$ cat src/rtl/mem_port_arbiter_if.sv
// mem_port_arbiter_if: fetch, load/store and memory-macro signals of the shared memory port
interface mem_port_arbiter_if #(
    parameter int AW = 16,
    parameter int DW = 16
);
    logic          if_req;
    logic [AW-1:0] if_addr;
    logic          if_gnt;
    logic          if_stall;
    logic          if_rvalid;
    logic [DW-1:0] if_rdata;
    logic          d_req;
    logic          d_we;
    logic [AW-1:0] d_addr;
    logic [DW-1:0] d_wdata;
    logic          d_gnt;
    logic          d_stall;
    logic          d_rvalid;
    logic [DW-1:0] d_rdata;
    logic          mem_en;
    logic          mem_we;
    logic [AW-1:0] mem_addr;
    logic [DW-1:0] mem_wdata;
    logic [DW-1:0] mem_rdata;

    modport master (
        output if_req, if_addr, d_req, d_we, d_addr, d_wdata, mem_rdata,
        input  if_gnt, if_stall, if_rvalid, if_rdata,
        input  d_gnt, d_stall, d_rvalid, d_rdata,
        input  mem_en, mem_we, mem_addr, mem_wdata
    );

    modport slave (
        input  if_req, if_addr, d_req, d_we, d_addr, d_wdata, mem_rdata,
        output if_gnt, if_stall, if_rvalid, if_rdata,
        output d_gnt, d_stall, d_rvalid, d_rdata,
        output mem_en, mem_we, mem_addr, mem_wdata
    );
endinterface

$ cat src/rtl/mem_port_arbiter.sv
// mem_port_arbiter: shares one single-port memory between fetch and load/store, data first with
// a bounded-starvation override for fetch, and routes 1-cycle read data back to its requester.
module mem_port_arbiter #(
    parameter int AW         = 16,
    parameter int DW         = 16,
    parameter int STARVE_MAX = 4
) (
    input logic             clk,
    input logic             rst,
    mem_port_arbiter_if.slave bus
);
    typedef enum logic [1:0] {OWN_NONE, OWN_IF, OWN_DATA} owner_t;

    owner_t        r_owner;
    logic [3:0]    r_streak;
    logic          w_if_gnt;
    logic          w_d_gnt;
    logic [AW-1:0] w_addr;
    logic [DW-1:0] w_rdata;

    // Data wins unless fetch has already lost STARVE_MAX conflicts in a row
    always_comb begin
        w_d_gnt  = ~rst & bus.d_req & (~bus.if_req | (r_streak < 4'(STARVE_MAX)));
        w_if_gnt = ~rst & bus.if_req & ~w_d_gnt;
        w_addr   = w_d_gnt ? bus.d_addr : bus.if_addr;
        w_rdata  = bus.mem_rdata;
    end

    always_ff @(posedge clk or posedge rst) begin
        if (rst) begin
            r_streak <= 4'd0;
            r_owner  <= OWN_NONE;
        end else begin
            r_streak <= (w_if_gnt | ~bus.if_req) ? 4'd0 :
                        (w_d_gnt && r_streak != 4'hF) ? r_streak + 4'd1 : r_streak;
            r_owner  <= w_if_gnt ? OWN_IF : (w_d_gnt & ~bus.d_we) ? OWN_DATA : OWN_NONE;
        end
    end

    assign bus.if_gnt    = w_if_gnt;
    assign bus.d_gnt     = w_d_gnt;
    assign bus.if_stall  = bus.if_req & ~w_if_gnt;
    assign bus.d_stall   = bus.d_req & ~w_d_gnt;
    assign bus.mem_en    = w_if_gnt | w_d_gnt;
    assign bus.mem_we    = w_d_gnt & bus.d_we;
    assign bus.mem_addr  = w_addr;
    assign bus.mem_wdata = bus.d_wdata;
    assign bus.if_rvalid = (r_owner == OWN_IF);
    assign bus.d_rvalid  = (r_owner == OWN_DATA);
    assign bus.if_rdata  = w_rdata;
    assign bus.d_rdata   = w_rdata;
endmodule
$ cat src/flat_wrapper.sv
// flat-port wrapper written by rule: the top's interface ports become plain ports
module mem_port_arbiter_flat 
#(
    parameter int AW         = 16,
    parameter int DW         = 16,
    parameter int STARVE_MAX = 4
)
  (clk, rst, bus_if_req, bus_if_addr, bus_d_req, bus_d_we, bus_d_addr, bus_d_wdata, bus_mem_rdata, bus_if_gnt, bus_if_stall, bus_if_rvalid, bus_if_rdata, bus_d_gnt, bus_d_stall, bus_d_rvalid, bus_d_rdata, bus_mem_en, bus_mem_we, bus_mem_addr, bus_mem_wdata);
  mem_port_arbiter_if #(.AW(AW), .DW(DW)) bus_i ();
  input logic clk;
  input logic rst;
  input wire logic [$bits(bus_i.if_req)-1:0] bus_if_req;
  input wire logic [$bits(bus_i.if_addr)-1:0] bus_if_addr;
  input wire logic [$bits(bus_i.d_req)-1:0] bus_d_req;
  input wire logic [$bits(bus_i.d_we)-1:0] bus_d_we;
  input wire logic [$bits(bus_i.d_addr)-1:0] bus_d_addr;
  input wire logic [$bits(bus_i.d_wdata)-1:0] bus_d_wdata;
  input wire logic [$bits(bus_i.mem_rdata)-1:0] bus_mem_rdata;
  output wire logic [$bits(bus_i.if_gnt)-1:0] bus_if_gnt;
  output wire logic [$bits(bus_i.if_stall)-1:0] bus_if_stall;
  output wire logic [$bits(bus_i.if_rvalid)-1:0] bus_if_rvalid;
  output wire logic [$bits(bus_i.if_rdata)-1:0] bus_if_rdata;
  output wire logic [$bits(bus_i.d_gnt)-1:0] bus_d_gnt;
  output wire logic [$bits(bus_i.d_stall)-1:0] bus_d_stall;
  output wire logic [$bits(bus_i.d_rvalid)-1:0] bus_d_rvalid;
  output wire logic [$bits(bus_i.d_rdata)-1:0] bus_d_rdata;
  output wire logic [$bits(bus_i.mem_en)-1:0] bus_mem_en;
  output wire logic [$bits(bus_i.mem_we)-1:0] bus_mem_we;
  output wire logic [$bits(bus_i.mem_addr)-1:0] bus_mem_addr;
  output wire logic [$bits(bus_i.mem_wdata)-1:0] bus_mem_wdata;
  assign bus_i.if_req = bus_if_req;
  assign bus_i.if_addr = bus_if_addr;
  assign bus_i.d_req = bus_d_req;
  assign bus_i.d_we = bus_d_we;
  assign bus_i.d_addr = bus_d_addr;
  assign bus_i.d_wdata = bus_d_wdata;
  assign bus_i.mem_rdata = bus_mem_rdata;
  assign bus_if_gnt = bus_i.if_gnt;
  assign bus_if_stall = bus_i.if_stall;
  assign bus_if_rvalid = bus_i.if_rvalid;
  assign bus_if_rdata = bus_i.if_rdata;
  assign bus_d_gnt = bus_i.d_gnt;
  assign bus_d_stall = bus_i.d_stall;
  assign bus_d_rvalid = bus_i.d_rvalid;
  assign bus_d_rdata = bus_i.d_rdata;
  assign bus_mem_en = bus_i.mem_en;
  assign bus_mem_we = bus_i.mem_we;
  assign bus_mem_addr = bus_i.mem_addr;
  assign bus_mem_wdata = bus_i.mem_wdata;
  mem_port_arbiter #(.AW(AW), .DW(DW), .STARVE_MAX(STARVE_MAX)) u_core (.clk(clk), .rst(rst), .bus(bus_i));
endmodule
$ cat config.mk
export PLATFORM = asap7
export DESIGN_NAME = mem_port_arbiter_flat
export DESIGN_NICKNAME = d
export VERILOG_FILES = /design/src/rtl/mem_port_arbiter_if.sv /design/src/rtl/mem_port_arbiter.sv /design/src/flat_wrapper.sv
export SDC_FILE = /design/constraint.sdc
export NUM_CORES = 1
export LEC_CHECK = 0
export CAP_MARGIN = 30
export CORE_MARGIN = 1.5
export CORE_UTILIZATION = 65
export CORNER = WC
export DETAILED_ROUTE_END_ITERATION = 10
export DONT_BUFFER_PORTS = 1
export GPL_TIMING_DRIVEN = 0
export PLACE_DENSITY_LB_ADDON = 0.2
export SETUP_SLACK_MARGIN = 15.0
export SYNTH_ARGS = -nofsm -noshare
export SYNTH_HDL_FRONTEND = slang
export SYNTH_SLANG_ARGS = --single-unit
$ cat constraint.sdc
# times in ps, capacitances in fF
create_clock -name clk -period 870 [get_ports clk]
set_input_delay 174 -clock clk [delete_from_list [all_inputs] [get_ports clk]]
set_output_delay 174 -clock clk [all_outputs]
set_load 1 [all_outputs]
==> results.sh, run 1 <==
export IMPL_numCtsBuffers=3
export IMPL_dpl_hpwl_um=406.8
export IMPL_synth_most_common_cell="BUFx2"
export IMPL_ys_ff_latch=6
export IMPL_die_x_um=7.555
export IMPL_vias_per_cell=6.217
export IMPL_clk_path_buf_depth=2
export IMPL_core_um2=19.60
export IMPL_die_area_um2=57.08
export IMPL_r2r_start="u_core.r_streak[3]"
export IMPL_crit_slowest_cell="OR3x1"
export IMPL_wl_per_cell_um=2.578
export IMPL_drive_above_1_share=0.7463
export IMPL_nFillCells=108
export IMPL_drv_slew=0
export IMPL_finClkSkew_ps=2.540
export IMPL_r2r_setup_slack_ps=509
export IMPL_clk_latency_ps=52
export IMPL_maxCapViolCount=0
export IMPL_grt_first_pass_wirelength_um=614
export IMPL_postRouteAntennaNets=0
export IMPL_crit_path_end_kind="output pin"
export IMPL_critical_path_class="in2out"
export IMPL_place_area_um2=14.64
export IMPL_cts_tree="done"
export IMPL_die_h_um=7.555
export IMPL_fin_crit_sh=0.6743
export IMPL_finalSetupViolCount=0
export IMPL_crit_fanout=10
export IMPL_min_path_type="reg2reg"
export IMPL_max_freq_ghz=1.705
export IMPL_fin_area_um2=14.86
export IMPL_cp_slowest_stage_delay_ps=49
export IMPL_p_leak_nw=209.7
export IMPL_use_m3=0.1492
export IMPL_cts_root_buf="BUFx2"
export IMPL_post_cts_resized=0
export IMPL_drt_iter0_markers=41
export IMPL_finalWirelength_um=428
export IMPL_io_pins=141
export IMPL_arrival_ps=413
export IMPL_crit_top_cell="BUFx6f"
export IMPL_setup_tns_ps=0
export IMPL_gp_congestion=0.5652
export IMPL_slew_headroom=0.6435
export IMPL_place_inst=163
export IMPL_synth_top_area_share=0.2703
export IMPL_post_cts_repair_setup_buffers=0
export IMPL_syn_avg_cell_area_um2=0.1070
export IMPL_syn_area_um2=13.49
export IMPL_crit_required_ps=696
export IMPL_power_density_nw_per_um2=1327
export IMPL_finalPower_mw=0.01972
export IMPL_finalHoldViolCount=0
export IMPL_peakVddDrop_v=0.0006684
export IMPL_synthFlopType="DFFASRHQNx1"
export IMPL_path_clk_slew_ps=20
export IMPL_top_usage_layer="M3"
export IMPL_hold_depth=2
export IMPL_syn2layout_area_growth_pct=10.17
export IMPL_critPathLaunchType="input port"
export IMPL_tightest_slew_ps=114.1
export IMPL_dr_pass1_iters=2
export IMPL_synthArstFlopShare=1.000
export IMPL_layout_setup_ws_ps=283.3
export IMPL_synth_top_area_cell="BUFx2"
export IMPL_grt_total_usage=0.08523
export IMPL_diodes=0
export IMPL_utilization=0.7582
export IMPL_holdPathEnd="u_core.r_streak[3]"
export IMPL_timing_hold_ws_ps=100.8
export IMPL_via_count=1032
export IMPL_outcome="completed"
export IMPL_stdcell_count=166
export IMPL_rows=16
export IMPL_synth_common_cells="50 x BUFx2, 16 x AND2x4, 15 x AO21x2"
export IMPL_hold_start="u_core.r_streak[3]"
export IMPL_nNetsFinal=205
export IMPL_ys_warnings_count=1
export IMPL_grt_pass1_vias=1133
export IMPL_rr_endpoint="u_core.r_streak[1]"
export IMPL_grt_max_degree=11
export IMPL_use_m4=0.09620
export IMPL_syn_inst=126
export IMPL_initial_core_util=0.6882
export IMPL_cts_hold_buffers=0
export IMPL_htreeDepth=1
export IMPL_ys_seq_area_frac=0.1686
export IMPL_reg2reg_depth=8
export IMPL_synth_area_leaders="BUFx2 27%, AND2x4 17%, DFFASRHQNx1 17%, AO21x2 11%, AND3x1 3.9%"
export IMPL_port_buffers=0
export IMPL_rsz0062_at_grt="no"
export IMPL_clock_sinks=6
export IMPL_crit_start="bus_if_req"
export IMPL_yosysUniqueCellTypes=19
export IMPL_grt_ovfl_total=0
export IMPL_grtUsagem2=0.1178
export IMPL_period_needed_ps=586.7
export IMPL_preCtsSetupSlack_ps=283.7
export IMPL_drc_errors=0
export IMPL_crit_chain="BUFx6f -> INVx3 -> NOR2x1 -> OR3x1 -> BUFx6f -> INVx6 -> BUFx12f -> AND2x4 -> AO21x2"
how the worst max path moves through the flow:
| stage | to | slack [ps] |
|---|---|---|
| CTS | bus_mem_addr[7] | 284 |
| floorplan | bus_mem_addr[0] | 297 |
| global placement | bus_mem_addr[1] | 286 |
| global route | bus_mem_addr[5] | 276 |
| detailed placement | bus_mem_addr[7] | 284 |
| finish | bus_mem_addr[2] | 283 |
final cells by class:
cell class              count  area (um2)  area share
multi-input cells          54       5.978      0.4024
tie cells                   6      0.2624     0.01766
flip-flops and latches      6       2.274      0.1531
clock buffers               3      0.2187     0.01472
well taps                  32      0.9331     0.06281
inverters                   9      0.4957     0.03337
plain buffers              56       4.695      0.3160
sequential cells by signal (all words and copies together) (netlist names):
signal	cells
u_core.r_streak	4
u_core.r_owner	2
routing by layer:
| metal | vias up | wire (um) |
|---|---|---|
| M7 | - | 0 |
| M6 | 0 | 0 |
| M5 | 0 | 61 |
| M4 | 72 | 102 |
| M3 | 157 | 166 |
| M2 | 448 | 97 |
| M1 | 355 | - |
worst max-delay path, delay by kind of cell:
kind                   cells  cell delay, ps
AOI/OAI and AO/OA          1              24
and+or+nand+nor            3              90
buffers and inverters      5             120
layout by cell type, fill, tap and decap left out, drive strengths merged:
cell type and n:
BUF 59, OA211 1, AO21 18, OR3 1, AND3 6, DFFASRHQN 6, OA21 3, INV 9
AO32 1, NOR2 4, AND2 20, TIEHI 6
power breakdown:
| group | internal [mW] | leakage [nW] | switching (mW) | total, mW |
|---|---|---|---|---|
| Sequential | 0.00401 | 11.4 | 0.0000913 | 0.00412 |
| Clock | 0.00272 | 2.83 | 0.00225 | 0.00498 |
| Combinational | 0.00604 | 195 | 0.00439 | 0.0106 |
cell families after synthesis:
family	after synthesis	synth area share
buffers and inverters	65	0.3849
AND/OR/NAND/NOR	31	0.2703
AO/OA/AOI/OAI	23	0.1730
flip-flops	6	0.1686
other	1	0.003243
No activity file was read; power rests on OpenSTA's default activity.
==> inputs of run 2 (changes only) <==
CORE_UTILIZATION = 62   (was 65)
clock period = 571 ps   (was 870 ps; I/O delays follow)
==> run 2 against run 1 <==
Compared with the run above:
- clock power increased by 50%
- clock skew shrank 0.092 ps
- total power grew 51%
- die area grew 2.9%
- largest cell class unchanged
- critical endpoint is now bus_mem_addr[8]
- highest routed layer unchanged
==> results.sh, run 2 (synthesized netlist as in run 1, its figures left out) <==
export IMPL_grt_total_usage=0.08133
export IMPL_power_switching_mw=0.01010
export IMPL_slew_headroom=0.6322
export IMPL_arrival_ps=385
export IMPL_via_count=1014
export IMPL_final_common_cell="BUFx2"
export IMPL_io_pins=141
export IMPL_rr_endpoint="u_core.r_streak[1]"
export IMPL_switching_share=0.3394
export IMPL_finalSetupViolCount=0
export IMPL_largestRegisters="u_core.r_streak x4, u_core.r_owner x2"
export IMPL_syn2layout_area_growth_pct=10.17
export IMPL_postRouteAntennaNets=0
export IMPL_clk_latency_ps=52
export IMPL_finalPower_mw=0.02976
export IMPL_regMostFlops="u_core.r_streak"
export IMPL_htreeDepth=1
export IMPL_wl_per_cell_um=2.542
export IMPL_post_cts_resized=0
export IMPL_initial_core_util=0.6722
export IMPL_nNetsFinal=205
export IMPL_min_path_type="in2reg"
export IMPL_drv_slew=0
export IMPL_crit_start="u_core.r_streak[3]"
export IMPL_clock_sinks=6
export IMPL_power_density_nw_per_um2=2003
export IMPL_port_buffers=0
export IMPL_final_cell_mix="53 x BUFx2, 16 x AND2x4, 15 x AO21x2"
export IMPL_drt_iter0_markers=20
export IMPL_crit_fanout=10
export IMPL_gp_congestion=0.5655
export IMPL_fin_crit_sh=0.8747
export IMPL_wl_m4_um=96
export IMPL_finalWirelength_um=422
export IMPL_critical_path_class="reg2out"
export IMPL_crit_required_ps=457
export IMPL_rows=16
export IMPL_outcome="completed"
export IMPL_numCtsBuffers=3
export IMPL_finalHoldViolCount=0
export IMPL_cts_root_buf="BUFx2"
export IMPL_layout_setup_ws_ps=71.56
export IMPL_path_clk_slew_ps=19
export IMPL_die_h_um=7.663
export IMPL_critPathLaunchType="flip-flop"
export IMPL_rsz0062_at_grt="no"
export IMPL_vias_per_cell=6.108
export IMPL_drc_errors=0
export IMPL_r2r_start="u_core.r_streak[3]"
export IMPL_crit_end="bus_mem_addr[8]"
export IMPL_diodes=0
export IMPL_hold_start="bus_d_we"
export IMPL_grt_ovfl_total=0
export IMPL_dr_wl_m3_um=157
export IMPL_dpl_hpwl_um=400
export IMPL_grt_first_pass_wirelength_um=596
export IMPL_die_area_um2=58.72
export IMPL_clockPowerShare=0.250
export IMPL_core_um2=20.06
export IMPL_preCtsSetupSlack_ps=105.7
export IMPL_reg2reg_depth=8
export IMPL_p_int_mw=0.01945
export IMPL_die_x_um=7.663
export IMPL_largest_register_ffs=4
export IMPL_period_needed_ps=499.4
export IMPL_drive_above_1_share=0.7463
export IMPL_grt_max_degree=11
export IMPL_clk_path_buf_depth=2
export IMPL_grt_pass1_vias=1135
export IMPL_cts_hold_buffers=0
export IMPL_r2r_setup_slack_ps=206
export IMPL_finClkSkew_ps=2.448
export IMPL_m2_length_um=97
export IMPL_tightest_slew_ps=117.7
export IMPL_max_freq_ghz=2.002
export IMPL_peakVddDrop_v=0.0009730
export IMPL_p_leak_nw=209.7
export IMPL_crit_path_end_kind="output pin"
export IMPL_pwr_share_seq=0.211
export IMPL_cts_tree="done"
export IMPL_dr_pass1_iters=2
export IMPL_maxCapViolCount=0
export IMPL_post_cts_repair_setup_buffers=0
export IMPL_combPwrFrac=0.539
export IMPL_hold_depth=1
export IMPL_setup_tns_ps=0
-- run 2: worst min-delay path by stage --
| stage | endpoint |
|---|---|
| final | u_core.r_owner[1] |
| after global routing | u_core.r_owner[1] |
| after CTS | u_core.r_owner[1] |
| after detailed placement | u_core.r_streak[3] |
| after global placement | u_core.r_streak[3] |
| after floorplan | u_core.r_streak[3] |
-- run 2: power by group through the flow --
| stage | registers [mW] | clock network [mW] | logic, mW |
|---|---|---|---|
| 4_1_cts | 0.00627 | 0.00754 | 0.0163 |
| 5_1_grt | 0.00627 | 0.00806 | 0.0168 |
| 6_report | 0.00627 | 0.00745 | 0.0160 |
| 3_3_place_gp | 0.00638 | 0 | 0.0162 |
| 2_1_floorplan | 0.00637 | 0 | 0.0148 |
| 3_5_place_dp | 0.00638 | 0 | 0.0163 |
-- run 2: final cells by class --
class | count | area (um2)
tie | 6 | 0.2624
fill | 128 | 5.205
sequential | 6 | 2.274
inverter | 9 | 0.4957
tap | 32 | 0.9331
clock buffer | 3 | 0.2187
buffer | 56 | 4.695
multi-input combinational | 54 | 5.978
-- run 2: worst max-delay path, stage by stage (launching register included) --
cell         delay (ps)
DFFASRHQNx1          99
AND2x4               41
NOR2x1               13
OR3x1                27
BUFx6f               33
INVx6                17
BUFx12f              30
AND2x4               28
AO21x2               40
-- run 2: layer usage --
layer,up-vias,share of wire,global-route usage
M4,74,0.23,0.09386
M2,432,0.23,0.1175
M5,0,0.17,0.06528
M1,355,-,-
M6,0,0,0
M3,153,0.37,0.1350
M7,-,0,0
-- run 2: stage by stage --
step	hold slack [ps]	cell area (um2)	utilization	cells
4_1_cts	51.16	14.86	0.7406	166
3_5_place_dp	104.6	14.64	0.7297	163
3_3_place_gp	97.71	14.64	0.7297	163
2_1_floorplan	95.04	13.71	-	131
6_report	50.59	14.86	0.7406	166
5_1_grt	48.03	14.86	0.7406	166
==> inputs of run 3 (changes only) <==
CORE_ASPECT_RATIO = 1.2   (was unset)
==> run 3 against run 2 <==
Compared with the run above:
- clock skew is 0.19 ps higher
- core utilization down 0.91 points
- sequential share of layout area decreased by 0.12 points
- wire length increased by 2.4%
- first-iteration DRC count down 35%
- total power grew 1.2%
==> results.sh, run 3 (synthesized netlist as in run 1, its figures left out) <==
export IMPL_post_cts_resized=0
export IMPL_drive_above_1_share=0.7463
export IMPL_wl_per_cell_um=2.541
export IMPL_final_common_cell="BUFx2"
export IMPL_diodes=0
export IMPL_dr_wl_m3_um=149
export IMPL_io_pins=141
export IMPL_reg2reg_depth=8
export IMPL_period_needed_ps=497.3
export IMPL_numCtsBuffers=3
export IMPL_die_x_um=7.257
export IMPL_drc_errors=0
export IMPL_largestRegisters="u_core.r_streak x4, u_core.r_owner x2"
export IMPL_hold_depth=1
export IMPL_use_m3=0.1268
export IMPL_cts_tree="done"
export IMPL_layout_setup_ws_ps=73.68
export IMPL_finClkSkew_ps=2.638
export IMPL_finalWirelength_um=432
export IMPL_postRouteAntennaNets=0
export IMPL_cts_root_buf="BUFx2"
export IMPL_grt_total_usage=0.08086
export IMPL_dpl_hpwl_um=404.1
export IMPL_crit_fanout=10
export IMPL_clk_path_buf_depth=2
export IMPL_slew_headroom=0.6436
export IMPL_tightest_slew_ps=114.0
export IMPL_via_count=1038
export IMPL_cts_hold_buffers=0
export IMPL_wl_m4_um=87
export IMPL_use_m4=0.08006
export IMPL_critical_path_class="reg2out"
export IMPL_core_um2=20.47
export IMPL_largest_register_ffs=4
export IMPL_dr_pass1_iters=3
export IMPL_htreeDepth=1
export IMPL_critPathLaunchType="flip-flop"
export IMPL_vias_per_cell=6.106
export IMPL_initial_core_util=0.6588
export IMPL_arrival_ps=383
export IMPL_grtUsagem2=0.1229
export IMPL_regMostFlops="u_core.r_streak"
export IMPL_syn2layout_area_growth_pct=11.03
export IMPL_drt_iter0_markers=13
export IMPL_post_cts_repair_setup_buffers=0
export IMPL_path_clk_slew_ps=21
export IMPL_clock_sinks=6
export IMPL_setup_tns_ps=0
export IMPL_crit_path_end_kind="output pin"
export IMPL_die_h_um=8.108
export IMPL_grt_max_degree=11
export IMPL_rsz0062_at_grt="no"
export IMPL_rows=18
export IMPL_p_leak_nw=209.7
export IMPL_grt_ovfl_total=0
export IMPL_max_freq_ghz=2.011
export IMPL_preCtsSetupSlack_ps=106.5
export IMPL_maxCapViolCount=0
export IMPL_power_density_nw_per_um2=2011
export IMPL_die_area_um2=58.84
export IMPL_port_buffers=0
export IMPL_crit_required_ps=457
export IMPL_min_path_type="in2reg"
export IMPL_grt_pass1_vias=1098
export IMPL_m2_length_um=112
export IMPL_gp_congestion=0.5813
export IMPL_r2r_setup_slack_ps=211
export IMPL_finalHoldViolCount=0
export IMPL_nNetsFinal=205
export IMPL_finalSetupViolCount=0
export IMPL_utilization=0.7315
export IMPL_peakVddDrop_v=0.0008033
export IMPL_drv_slew=0
export IMPL_clk_latency_ps=53
export IMPL_final_cell_mix="53 x BUFx2, 16 x AND2x4, 15 x AO21x2"
export IMPL_fin_crit_sh=0.8710
export IMPL_grt_first_pass_wirelength_um=593
export IMPL_outcome="completed"
export IMPL_top_usage_layer="M3"
run 3: metal layers:
metal,vias to the layer above,share of wire
M1,355,-
M3,149,0.34
M2,455,0.26
M5,0,0.19
M7,-,0
M6,0,0
M4,79,0.20
run 3: worst paths after layout:
kind | startpoint | endpoint
max | u_core.r_streak[2] | bus_mem_addr[2]
min in group asynchronous | rst | u_core.r_streak[2]
max in group asynchronous | rst | u_core.r_streak[1]
max reg2reg | u_core.r_streak[3] | u_core.r_streak[1]
min reg2reg | u_core.r_streak[3] | u_core.r_streak[3]
min | bus_d_we | u_core.r_owner[1]
run 3: where the power goes:
group	internal (mW)	switching, mW
logic	0.00920	0.00669
clock network	0.00415	0.00361
registers	0.00611	0.000141
run 3: worst max-delay path, stage by stage, from the launching register on:
cell and delay (ps):
DFFASRHQNx1 97, AND2x4 41, NOR2x1 13, OR3x1 27, BUFx6f 34, INVx6 17
BUFx12f 30, AND2x4 28, AO21x2 40
run 3: final cells by class:
| class | count | area [um2] |
|---|---|---|
| Buffer | 56 | 4.695 |
| Clock buffer | 3 | 0.2187 |
| Fill cell | 130 | 5.497 |
| Inverter | 9 | 0.4957 |
| Multi-Input combinational cell | 54 | 5.978 |
| Sequential cell | 6 | 2.274 |
| Tap cell | 36 | 1.050 |
| Tie cell | 6 | 0.2624 |
run 3: stage by stage:
step | cell area (um2) | cells | hold slack (ps) | power, mW
4_1_cts | 14.97 | 170 | 51.24 | 0.03037
3_3_place_gp | 14.76 | 167 | 97.87 | 0.02259
6_report | 14.97 | 170 | 50.59 | 0.03011
2_1_floorplan | 13.71 | 131 | 95.04 | 0.02117
3_5_place_dp | 14.76 | 167 | 100.1 | 0.02277
5_1_grt | 14.97 | 170 | 48.98 | 0.03141
